$ cat src/rtl/hex_step_counter.sv
// Button-stepped up/down counter with switch load, wrap/saturate limits and a hex readout.
// Optional key debounce is enabled by defining KEY_DEBOUNCE_EN.
module hex_step_counter #(
    parameter int unsigned CNT_W           = 16,
    parameter int unsigned SW_W            = 10,
    parameter bit          SATURATE        = 1'b0,
    parameter int unsigned DEBOUNCE_CYCLES = 1000000
) (
    input  logic                        clk100_i,
    input  logic                        rst_i,
    input  logic [SW_W-1:0]             sw_i,
    input  logic [1:0]                  key_i,
    input  logic                        dir_i,
    output logic [SW_W-1:0]             ledr_o,
    output logic [CNT_W-1:0]            cnt_o,
    output logic                        wrap_o,
    output logic [7*(CNT_W/4)-1:0]      hex_o
);

    localparam int unsigned NUM_DIGITS = CNT_W / 4;
    localparam logic [CNT_W-1:0] CNT_MAX = '1;

    if ((CNT_W % 4) != 0 || CNT_W == 0 || DEBOUNCE_CYCLES == 0) begin : g_param_check
        $error("hex_step_counter: CNT_W must be a non-zero multiple of 4 and DEBOUNCE_CYCLES non-zero");
    end

    logic [1:0] w_press;

    // Per key: 3-FF synchroniser on the inverted (active-high) key, then edge or debounced edge.
    for (genvar n = 0; n < 2; n++) begin : g_key
        logic [2:0] r_sync;

        always_ff @(posedge clk100_i) begin
            if (rst_i) begin
                r_sync <= '0;
            end else begin
                r_sync <= {r_sync[1:0], ~key_i[n]};
            end
        end

`ifdef KEY_DEBOUNCE_EN
        localparam int unsigned DB_W = (DEBOUNCE_CYCLES > 1) ? $clog2(DEBOUNCE_CYCLES) : 1;
        localparam logic [DB_W-1:0] DB_LAST = DB_W'(DEBOUNCE_CYCLES - 1);

        logic            r_acc;
        logic [DB_W-1:0] r_db_cnt;
        logic            w_differ;

        assign w_differ = r_sync[2] ^ r_acc;

        // Accepted level follows the synchronised level only after a full run of disagreement.
        always_ff @(posedge clk100_i) begin
            if (rst_i) begin
                r_acc    <= 1'b0;
                r_db_cnt <= '0;
            end else if (!w_differ) begin
                r_db_cnt <= '0;
            end else if (r_db_cnt == DB_LAST) begin
                r_acc    <= r_sync[2];
                r_db_cnt <= '0;
            end else begin
                r_db_cnt <= r_db_cnt + DB_W'(1);
            end
        end

        assign w_press[n] = w_differ && (r_db_cnt == DB_LAST) && r_sync[2];
`else
        assign w_press[n] = r_sync[1] & ~r_sync[2];
`endif
    end

    logic [CNT_W-1:0] r_cnt;
    logic [CNT_W-1:0] w_cnt_nxt;
    logic [SW_W-1:0]  r_ledr;
    logic [SW_W-1:0]  w_ledr_nxt;
    logic             r_wrap;
    logic             w_wrap_nxt;

    // Load has priority over step; limit events either wrap or hold.
    always_comb begin
        w_cnt_nxt  = r_cnt;
        w_ledr_nxt = r_ledr;
        w_wrap_nxt = 1'b0;
        if (w_press[1]) begin
            w_cnt_nxt  = CNT_W'(sw_i);
            w_ledr_nxt = sw_i;
        end else if (w_press[0]) begin
            if (dir_i) begin
                if (r_cnt == CNT_MAX) begin
                    w_wrap_nxt = 1'b1;
                    w_cnt_nxt  = SATURATE ? CNT_MAX : '0;
                end else begin
                    w_cnt_nxt = r_cnt + CNT_W'(1);
                end
            end else begin
                if (r_cnt == '0) begin
                    w_wrap_nxt = 1'b1;
                    w_cnt_nxt  = SATURATE ? '0 : CNT_MAX;
                end else begin
                    w_cnt_nxt = r_cnt - CNT_W'(1);
                end
            end
        end
    end

    always_ff @(posedge clk100_i) begin
        if (rst_i) begin
            r_cnt  <= '0;
            r_ledr <= '0;
            r_wrap <= 1'b0;
        end else begin
            r_cnt  <= w_cnt_nxt;
            r_ledr <= w_ledr_nxt;
            r_wrap <= w_wrap_nxt;
        end
    end

    assign cnt_o  = r_cnt;
    assign ledr_o = r_ledr;
    assign wrap_o = r_wrap;

    function automatic logic [6:0] seg7(input logic [3:0] v);
        seg7 = 7'h7F;
        case (v)
            4'h0: seg7 = 7'h40;
            4'h1: seg7 = 7'h79;
            4'h2: seg7 = 7'h24;
            4'h3: seg7 = 7'h30;
            4'h4: seg7 = 7'h19;
            4'h5: seg7 = 7'h12;
            4'h6: seg7 = 7'h02;
            4'h7: seg7 = 7'h78;
            4'h8: seg7 = 7'h00;
            4'h9: seg7 = 7'h10;
            4'hA: seg7 = 7'h08;
            4'hB: seg7 = 7'h03;
            4'hC: seg7 = 7'h46;
            4'hD: seg7 = 7'h21;
            4'hE: seg7 = 7'h06;
            4'hF: seg7 = 7'h0E;
            default: seg7 = 7'h7F;
        endcase
    endfunction

    for (genvar k = 0; k < NUM_DIGITS; k++) begin : g_digit
        assign hex_o[7*k +: 7] = seg7(r_cnt[4*k +: 4]);
    end

endmodule
$ cat config.mk
export PLATFORM = ihp-sg13g2
export DESIGN_NAME = hex_step_counter
export DESIGN_NICKNAME = d
export VERILOG_FILES = /design/src/rtl/hex_step_counter.sv
export SDC_FILE = /design/constraint.sdc
export NUM_CORES = 1
export LEC_CHECK = 0
export ABC_AREA = 1
export BUFFER_PORTS_ARGS = -buffer_cell sg13g2_buf_2
export CAP_MARGIN = 15
export CORE_MARGIN = 25
export CORE_UTILIZATION = 60
export DETAILED_ROUTE_END_ITERATION = 7
export GPL_ROUTABILITY_DRIVEN = 0
export PLACE_DENSITY_LB_ADDON = 0.1
export SYNTH_ARGS = -nofsm -noshare
export SYNTH_HDL_FRONTEND = slang
export SYNTH_SLANG_ARGS = --single-unit
export TNS_END_PERCENT = 1
$ cat constraint.sdc
create_clock -name clk100_i -period 2.7 [get_ports clk100_i]
set_clock_uncertainty 0.05 [all_clocks]
set_input_delay 0 -clock clk100_i [delete_from_list [all_inputs] [get_ports clk100_i]]
set_output_delay 0 -clock clk100_i [all_outputs]
set_load 0.01 [all_outputs]
* After elaboration in Yosys (flattened, before gate mapping) *
Memory sizes are Yosys's and may differ from the RTL's. A register that Yosys moved wholly into a read port is not among the register bits.
Cells that the tools add are included.

word-level totals
  flip-flop bits (word level) = 33
  memory bits (read-only) = 448
  input bits = 15
  output and inout port bits = 55
  logic and storage cells = 38
  memories = 4

memories
  memory           depth  width  rd ports  clocked after memory_dff  write ports  RTL line  source
  (no name shown)  16     7      1         1                         0            124       case (v)
  (no name shown)  16     7      1         0                         0            124
  (no name shown)  16     7      1         1                         0            124
  (no name shown)  16     7      1         1                         0            124

operators by class
  add/subtract/negate cells = 2
  equal/unequal tests = 1
  muxes and demuxes = 14
  bitwise operators = 7
  reduce and logical (&&, ||, !) cells = 4

operators with widths
  operator                 number
  $mux W16                 3
  $mux W4                  6
  $mux W10                 2
  $add A16 B1 Y16 const B  1
  $eq A16 B16 Y1 const B   1
  $logic_not A16 Y1        1
  $sub A16 B1 Y16 const B  1
  $not A1 Y1               5
  $mux W1                  3
  $reduce_or A3 Y1         1
  $and A1 B1 Y1            2
  $reduce_bool A2 Y1       1
  $reduce_or A2 Y1         1

* Depth between registers and ports, before layout *
Gate-level depths: netlist (run 1).

  depth after elaboration = 7
  gate-level depth with buffers = 15
  depth with buffers taken out = 14

* Worst setup path before layout (run 1) *
No wires, ideal clock.

  path kind = register to register
  start = reg r_cnt[0] (netlist: cnt_o[0])
  end = reg hex_o[27] (netlist name)
  arrival = 1.361 ns
  path slack = 1.170 ns
  cell stages (with the launch flop) = 13
  path buffers = 0
  period minus slack after synthesis = 1.530 ns
  path through = dfrbpq_1 > nand2_2 > nor2_2 > nand3_1 > nor3_2 > nand3_1 > o21ai_1 > nand2_1 > nand2_2 > nand3_1 > nand2_1 > nand2b_1 > nand2_1

between the ends
  longest elaborated chain between the ends = 5

ends and longest elaborated chain
  element                                        RTL line  source
  from (decl)                                    72        logic [CNT_W-1:0] r_cnt;
  from (signal assigned)                         112       r_cnt <= w_cnt_nxt;
  $sub A16 B1 Y16, or another cell as far along  100       w_cnt_nxt = r_cnt - CNT_W'(1);
  $mux W16, on equally long branches             96, 89
  $mux W16 *                                     88        if (dir_i) begin
  $mux W4 (no source line) * (2 in a row)        n/a

Every way passes the cells marked *; elsewhere a longest branch is shown, timed or not.
A chain may end at the register's enable or synchronous reset.

* Worst setup path after layout (run 1) *
  start = reg r_cnt[4] (netlist: cnt_o[4])
  end = reg hex_o[23] (netlist name)

between the ends
  longest elaborated chain between the ends = 5

ends and longest elaborated chain
  element                                        RTL line
  $sub A16 B1 Y16, or another cell as far along  100
  $mux W16, on equally long branches             96, 89
  $mux W16 *                                     88
  $mux W4 (no source line) * (2 in a row)        n/a

Marked as above.

==> reports/results.tsv, run 1 <==
metric	value	unit
Initial DRC Count	240	
Worst Path Required	2760	ps
root buf cell	buf_4	
grt Metal3 use	11.29	%
P_int	0.001377	W
Startpoint Class	flip-flop	
gr busiest metal	Metal2	
grt Metal2 use	20.11	%
n_diodes	0	
area share of the largest cell type after synthesis	47.29	%
cts bufs inserted	9	
Synth area leaders	dfrbpq_1, nand2_1, a21oi_1	
Power Dens Cells	248.6	nW/µm²
Peak VDD IR	0.003155	V
most common cell after layout, fill and taps aside	nand2_1	
Yosys reg bits	54	
H-tree Lvls	3	
Overflow after GRT	0	
Core ar.	9072	µm²
unrepaired setup endpoints after global routing	false	
pins over their fanout limit	0	
CP Max Fanout	7	
clk slew on worst S/H paths	60	ps
number of global-route vias before repair	3050	
Die Height	146.6	µm
Sw Ratio	20.45	%
drt total wl	11.82	mm
max cap viols	0	
via count	3155	
Sink Count	54	
final setup fails	0	
Comb pwr share	15.4	%
leakage	165.9	nW
final cell utilization of the core	76.76	%
kind of critical path	reg2reg	
detailed placer's ending HPWL	9.358	mm
Initial Util	61.66	%
Avg Cell Area, Syn	13.48	µm²
Antenna Nets Post-Route	0	
fin crit share	67.77	%
first-pass GRT wire length	18.84	mm
Post-CTS Setup Bufs	0	
I/O Pins	70	
Mapped Cells	415	
Die X	146.6	µm
Final Max Slew Viols	0	
DR DRC count	0	
layout overhead on the synthesized area	24.49	%
Fmax	0.5465	GHz
Worst slew margin	88.39	%
die area	21480	µm²
Sequential cell area	2645	µm²
critical path data arrival time	1890	ps
FILL cells	431	
most frequent cells in the layout	nand2_1, buf_2, dfrbpq_1, tiehi, inv_1	
Yosys top cell by area	dfrbpq_1	
Clock Latency Late Sink	240	ps
drt first pass iters	5	
clock buffer depth	2	
Routed WL per cell	21.00	µm
Worst Tran Pin Value	291.0	ps
CP Capture Type	flip-flop	
Top FF cell, synth	dfrbpq_1	
GR Util Metal4	0	%
nets	578	
antenna violations before repair	0	
outcome	finished, final reports clean	
Clock power frac	17.1	%
fin crit period	1830	ps
post-CTS sizing	0	
Post-Syn Area	5594	µm²
Distinct cells, synth	27	
Seq/Total Area, Yosys	47.29	%
sequential share of power	67.5	%
largest net degree at the start of global routing	9	
post-route setup TNS	0	ps
detailed-route vias per instance	5.604	
synth warn	1	
ratio of cells with drive above 1 in the final layout	16.34	%
area of the multi-input gates	2560	µm²
Cell Rows	25	
Hold Violations, Final	0	
well tap count	0	
Hold WC Path Type	in2reg	
CTS tree	built	
port bufs	69	
Sw Pwr	0.0003540	W
gr usage total	7.592	%
==> critical path: stages (launching register included) <==
cell	delay, ps
dfrbpq_1	260
nand2_1	110
inv_1	60
nand3_1	210
nor3_2	130
nand3_1	180
o21ai_1	160
nand2_1	90
nand2_2	40
nand3_1	170
inv_2	110
nor2_1	70
a21oi_1	70
==> stage by stage <==
stage / worst slack, ps / power [W] / instance area [µm²] / hold WS (ps) / std cells
4_1_cts: 920.6 / 0.001740 / 6964 / 96.84 / 563
6_report: 870.1 / 0.001731 / 6964 / 104.9 / 563
3_3_place_gp: 1019 / 0.001428 / 6610 / 60.56 / 539
2_1_floorplan: 1170 / 0.001336 / 5978 / 2.856 / 468
3_5_place_dp: 948.6 / 0.001437 / 6610 / 63.09 / 539
5_1_grt: 673.1 / 0.001806 / 6964 / 141.2 / 563
==> repair_timing <==
action | in CTS | in global routing
hold endpoints to repair | 16 | 0
setup endpoints to repair | 0 | 0
hold buffers | 13 | 0
==> state kept, by name, summed over array words and instances, names as in the netlist <==
signal and flops:
hex_o 21, cnt_o 16, ledr_o 10, wrap_o 1, g_key.r_sync 6
==> logic make-up (layout without fill, tap and decap cells) <==
| kind of cell | Yosys count | count (layout) | share of synthesized area, % |
|---|---|---|---|
| AOI/OAI and AO/OA | 82 | 82 | 13.94 |
| xor gates and xnor gates | 4 | 4 | 1.038 |
| buffers and inverters | 64 | 159 | 6.812 |
| DFF | 54 | 54 | 47.29 |
| other | 1 | 54 | 0.1297 |
| and+or+nand+nor | 210 | 210 | 30.78 |
==> routing by layer <==
layer / wire length [µm] / up-vias
Metal5: 34 / -
Metal4: 642 / 5
Metal3: 4827 / 125
Metal2: 6318 / 1385
Metal1: - / 1640
==> path summary, 6_finish.rpt <==
path	start	end	slack, ps	cells past startpoint
setup reg to reg	cnt_o[4]	hex_o[23]	870	12
setup / recovery	cnt_o[4]	hex_o[23]	870	12
hold reg to reg	g_key[1].r_sync[0]	g_key[1].r_sync[1]	210	1
hold / removal	dir_i	cnt_o[1]	100	5
==> synth_stat cells (2+ instances only) <==
library cell and number:
inv_1 51, nor2_1 50, a221oi_1 3, o21ai_1 27, nand2_2 3, nor3_2 3
dfrbpq_1 54, a21oi_1 44, nand2_1 88, nand3b_1 6, nand2b_1 2, a22oi_1 6
nand4_1 2, nand3_1 37, nor2_2 3, buf_1 7, xnor2_1 4, inv_2 4
nor2b_1 7, nor3_1 7
==> final cells by class <==
class / instances / area share (%)
Tie cell: 54 / 5.628
Inverter: 55 / 4.403
Sequential cell: 54 / 37.99
Clock buffer: 9 / 1.876
Timing Repair Buffer: 93 / 13.18
Multi-Input combinational cell: 296 / 36.76
Clock inverter: 2 / 0.1563
==> power groups by stage <==
stage | registers (W) | logic (W) | clock network, W
2_1_floorplan | 0.00119 | 0.000145 | 0
3_3_place_gp | 0.00118 | 0.000245 | 0
3_5_place_dp | 0.00118 | 0.000252 | 0
4_1_cts | 0.00117 | 0.000265 | 0.000306
5_1_grt | 0.00117 | 0.000298 | 0.000336
6_report | 0.00117 | 0.000266 | 0.000297
Power figures use the tool's default switching activity.
==> run 2: changes to the inputs <==
- CORE_UTILIZATION: 60 -> 56
- clock period: 2.7 -> 1.9 ns (I/O delays scaled with it)
==> reports/results.tsv, run 2 (synthesis gave the netlist of run 1 again) <==
metric	value	unit	change
outcome	finished, final reports clean		
CP Max Fanout	6		-1
WHS	110.8	ps	+5.889 ps
Antenna Nets Post-Route	0		unchanged
Largest stage delay, worst path	250	ps	about the same
Clock Latency Late Sink	230	ps	about the same
layout overhead on the synthesized area	26.31	%	
first-pass GRT wire length	18.73	mm	-0.57%
die area	22480	µm²	+4.7%
critical path cell sequence	nand2_2, nor2_2, nand3_1, buf_4, nor3_2, nand2_1, nand2_1, nand4_1, nand2_2, nand3_1, nand2_1, nand2b_1, nand2_1		
DR DRC count	0		unchanged
root buf cell	buf_4		
via count	3106		-1.6%
pre-CTS setup slack	155.5	ps	-793.1 ps
nets	588		+1.7%
Die Height	149.9	µm	+2.3%
Hold Violations, Final	0		unchanged
most frequent cells in the layout	nand2_1, buf_2, tiehi		
Final Max Slew Viols	0		unchanged
Hold EP	cnt_o[1]		
min-delay src	dir_i		
Worst Path Required	1970	ps	-790 ps
final setup fails	0		unchanged
Power Dens Cells	348.5	nW/µm²	+40%
Startpoint Class	flip-flop		
drt total wl	11.85	mm	+0.25%
Peak VDD IR	0.004543	V	+44%
detailed placer's ending HPWL	9.281	mm	-0.82%
Hold WC Path Type	in2reg		
Fmax	0.5679	GHz	+3.9%
most common cell after layout, fill and taps aside	nand2_1		
CP Capture Type	flip-flop		
pins over their fanout limit	0		unchanged
antenna violations before repair	0		unchanged
fin crit period	1761	ps	-69.10 ps
setup ws final	139.2	ps	-730.9 ps
number of global-route vias before repair	2982		-2.2%
detailed-route vias per instance	5.421		-3.3%
largest net degree at the start of global routing	9		unchanged
kind of critical path	reg2reg		
fin crit share	92.67	%	+25 points
Sink Count	54		unchanged
ratio of cells with drive above 1 in the final layout	16.93	%	+0.59 points
leakage	201.0	nW	+21%
well tap count	0		unchanged
clk slew on worst S/H paths	50	ps	about the same
most frequent CP cell	nand2_1		
area of the multi-input gates	2571	µm²	+0.43%
H-tree Lvls	3		unchanged
FILL cells	501		+16%
Worst slew margin	91.21	%	+2.8 points
r2r setup slk	140	ps	-730 ps
Initial DRC Count	185		-23%
Core ar.	9765	µm²	+7.6%
Overflow after GRT	0		unchanged
n_diodes	0		unchanged
Hold Path Stages	5		unchanged
reg2reg end	hex_o[27]		
Worst Tran Pin Value	220.5	ps	-70.51 ps
Cell Rows	26		+4.0%
gr usage total	7.426	%	-0.17 points
Sequential cell area	2647	µm²	about the same
CTS tree	built		
max cap viols	0		unchanged
cts bufs inserted	9		unchanged
I/O Pins	70		unchanged
clock buffer depth	2		unchanged
Initial Util	57.28	%	-4.4 points
port bufs	69		unchanged
max reg flops	21		unchanged
drt first pass iters	4		-1
R2R Path Start	cnt_o[0]		
critical path data arrival time	1830	ps	-60 ps
Die X	149.9	µm	+2.3%
Routed WL per cell	20.68	µm	-1.5%
crit path max-delay cell type	dfrbpq_1		
Register-to-Register Path Depth	13		+1
==> run 2: report_power, final <==
group          internal, W  switching (W)
logic             0.000153       0.000229
clock network     0.000178       0.000241
registers          0.00163      0.0000292
total              0.00196       0.000499
==> run 2: how the worst max path moves through the flow <==
stage	start	end	slack [ps]	cells past startpoint
global route	cnt_o[0]	hex_o[27]	-5	13
floorplan	cnt_o[0]	hex_o[27]	370	12
detailed placement	cnt_o[0]	hex_o[27]	160	12
finish	cnt_o[0]	hex_o[27]	140	13
CTS	cnt_o[0]	hex_o[24]	130	12
global placement	cnt_o[5]	hex_o[27]	220	12
==> run 2: metal layers <==
layer / wire length, µm / GRT usage (%)
Metal2: 6481 / 20.45
Metal3: 4733 / 10.30
Metal4: 576 / 0.1668
Metal5: 59 / 0
==> run 2: layout make-up <==
type | count | share of cell area [%]
multi-input cells | 296 | 36.39
inverters | 55 | 4.340
clock buffers | 9 | 1.849
flip-flops and latches | 54 | 37.47
tie cells | 54 | 5.547
clock inverters | 2 | 0.1541
repair buffers | 103 | 14.25
==> run 2: what timing repair did <==
action / CTS / global route
hold buffers: 14 / 0
setup buffers: 0 / 3
endpoints found under the hold margin: 14 / 0
gates resized for setup: 0 / 4
endpoints found under the setup margin: 0 / 10
==> run 2: through the flow <==
| stage | instance area, µm² | utilization [%] | cells | total power (W) | setup TNS [ps] |
|---|---|---|---|---|---|
| floorplan | 5978 | - | 468 | 0.001899 | 0 |
| global placement | 6653 | 68.13 | 545 | 0.002034 | 0 |
| detailed placement | 6653 | 68.13 | 545 | 0.002044 | 0 |
| CTS | 7024 | 71.92 | 570 | 0.002478 | 0 |
| global route | 7065 | 72.35 | 573 | 0.002583 | -5.161 |
| finish | 7065 | 72.35 | 573 | 0.002463 | 0 |
==> run 2: worst max-delay path, delay by kind of cell, from the launching register on <==
family	cells	cell delay, ps
buffers and inverters	1	110
and+or+nand+nor	12	1230
DFF	1	250
==> run 3: changes to the inputs <==
- PLACE_DENSITY: unset -> 0.84
- PLACE_DENSITY_LB_ADDON: 0.1 -> unset
==> reports/results.tsv, run 3 (synthesis gave the netlist of run 1 again) <==
metric	value	unit	change
outcome	finished, final reports clean		
clk slew on worst S/H paths	60	ps	about the same
largest net degree at the start of global routing	9		unchanged
gr usage total	7.358	%	-0.068 points
max cap viols	0		unchanged
post-route setup TNS	0	ps	unchanged
nets	585		-0.51%
via count	3143		+1.2%
most frequent CP cell	nand3_1		
WHS	32.43	ps	-78.40 ps
Core ar.	9765	µm²	unchanged
clock buffer depth	2		unchanged
layout overhead on the synthesized area	25.92	%	
critical path data arrival time	1800	ps	-30 ps
die area	22480	µm²	unchanged
n_diodes	0		unchanged
drt total wl	12.03	mm	+1.5%
Metal4 WL	568	µm	-1.4%
pins over their fanout limit	0		unchanged
CTS tree	built		
wl on Metal2	6.771	mm	+4.5%
Worst Path Required	1960	ps	about the same
fin cells	570		-0.52%
Initial Util	57.28	%	unchanged
antenna violations before repair	0		unchanged
cell count after placement	543		-0.37%
Final Max Slew Viols	0		unchanged
most common cell after layout, fill and taps aside	nand2_1		
CP Capture Type	flip-flop		
CP Max Fanout	6		unchanged
Cell Rows	26		unchanged
fin crit share	91.70	%	-0.97 points
DR DRC count	0		unchanged
Fmax	0.5740	GHz	+1.1%
ratio of cells with drive above 1 in the final layout	17.19	%	+0.26 points
Clock Latency Late Sink	240	ps	about the same
Die X	149.9	µm	unchanged
Power Dens Cells	350.1	nW/µm²	+0.44%
Hold Violations, Final	0		unchanged
DR WL Metal3	4.637	mm	-2.0%
first-pass GRT wire length	18.64	mm	-0.46%
Sink Count	54		unchanged
cts bufs inserted	9		unchanged
Worst Tran Pin Value	294.6	ps	+74.14 ps
Worst slew margin	88.25	%	-3.0 points
I/O Pins	70		unchanged
Routed WL per cell	21.11	µm	+2.1%
most frequent cells in the layout	nand2_1, buf_2, tiehi		
Antenna Nets Post-Route	0		unchanged
Power, Total	0.002466	W	+0.13%
well tap count	0		unchanged
setup ws final	157.7	ps	+18.49 ps
root buf cell	buf_4		
port bufs	69		unchanged
crit path max-delay cell type	dfrbpq_1		
critical path cell sequence	nand2_2, nor2_2, nand3_1, buf_4, nor3_2, nand3_1, o21ai_1, nand2_1, nand2_2, nand3_1, inv_2, nor2_1, a21oi_1		
Peak VDD IR	0.009217	V	+100%
pre-CTS setup slack	135.8	ps	-19.67 ps
Overflow after GRT	0		unchanged
Die Height	149.9	µm	unchanged
drt first pass iters	4		unchanged
number of global-route vias before repair	2994		+0.40%
leakage	205.0	nW	+2.0%
max reg flops	21		unchanged
detailed placer's ending HPWL	9.607	mm	+3.5%
Hold WC Path Type	in2reg		
detailed-route vias per instance	5.514		+1.7%
H-tree Lvls	3		unchanged
fin crit period	1742	ps	-18.49 ps
Initial DRC Count	253		+37%
Startpoint Class	flip-flop		
kind of critical path	reg2reg		
unrepaired setup endpoints after global routing	true		
final setup fails	0		unchanged
Largest stage delay, worst path	250	ps	about the same
-- run 3: power by group --
| part | internal [W] | total (W) | switching (W) |
|---|---|---|---|
| Sequential | 0.00163 | 0.00166 | 0.0000291 |
| Clock | 0.000178 | 0.000419 | 0.000241 |
| Combinational | 0.000151 | 0.000386 | 0.000235 |
| Total | 0.00196 | 0.00247 | 0.000505 |
-- run 3: routing by layer --
metal / up-vias / global-route usage, % / share of wire (%)
Metal1: 1655 / - / -
Metal2: 1368 / 20.58 / 56
Metal3: 114 / 10.10 / 39
Metal4: 6 / 0 / 4.7
Metal5: - / 0 / 0.47
-- run 3: worst paths after layout --
| check | startpoint | depth (start not counted) | endpoint | slack (ps) |
|---|---|---|---|---|
| max | cnt_o[1] | 13 | hex_o[23] | 160 |
| min | dir_i | 4 | cnt_o[10] | 30 |
| max reg2reg | cnt_o[1] | 13 | hex_o[23] | 160 |
| min reg2reg | g_key[0].r_sync[1] | 2 | g_key[0].r_sync[2] | 210 |
-- run 3: through the flow --
step	area [µm²]	util (%)
finish	7044	72.13
floorplan	5978	-
detailed placement	6639	67.99
global placement	6639	67.99
global route	7044	72.13
CTS	6993	71.61
-- run 3: worst max-delay path: cells and delay by family, from the launching register on --
kind                   cells  cell delay (ps)
DFF                        1              250
and+or+nand+nor            9              850
buffers and inverters      2              210
AOI/OAI and AO/OA          2              250
-- run 3: repair_timing --
| action | CTS | global route |
|---|---|---|
| hold buffers | 13 | 0 |
| endpoints found under the hold margin | 16 | 0 |
| setup buffers | 0 | 3 |
| setup endpoints to repair | 0 | 9 |
| gates resized for setup | 0 | 4 |
-- run 3: area by class of cell --
type	count	area, µm²
fill	488	2722
sequential	54	2647
multi-input combinational	296	2571
timing repair buffer	100	983.4
tie	54	391.9
inverter	55	308.4
clock buffer	9	130.6
clock inverter	2	10.89
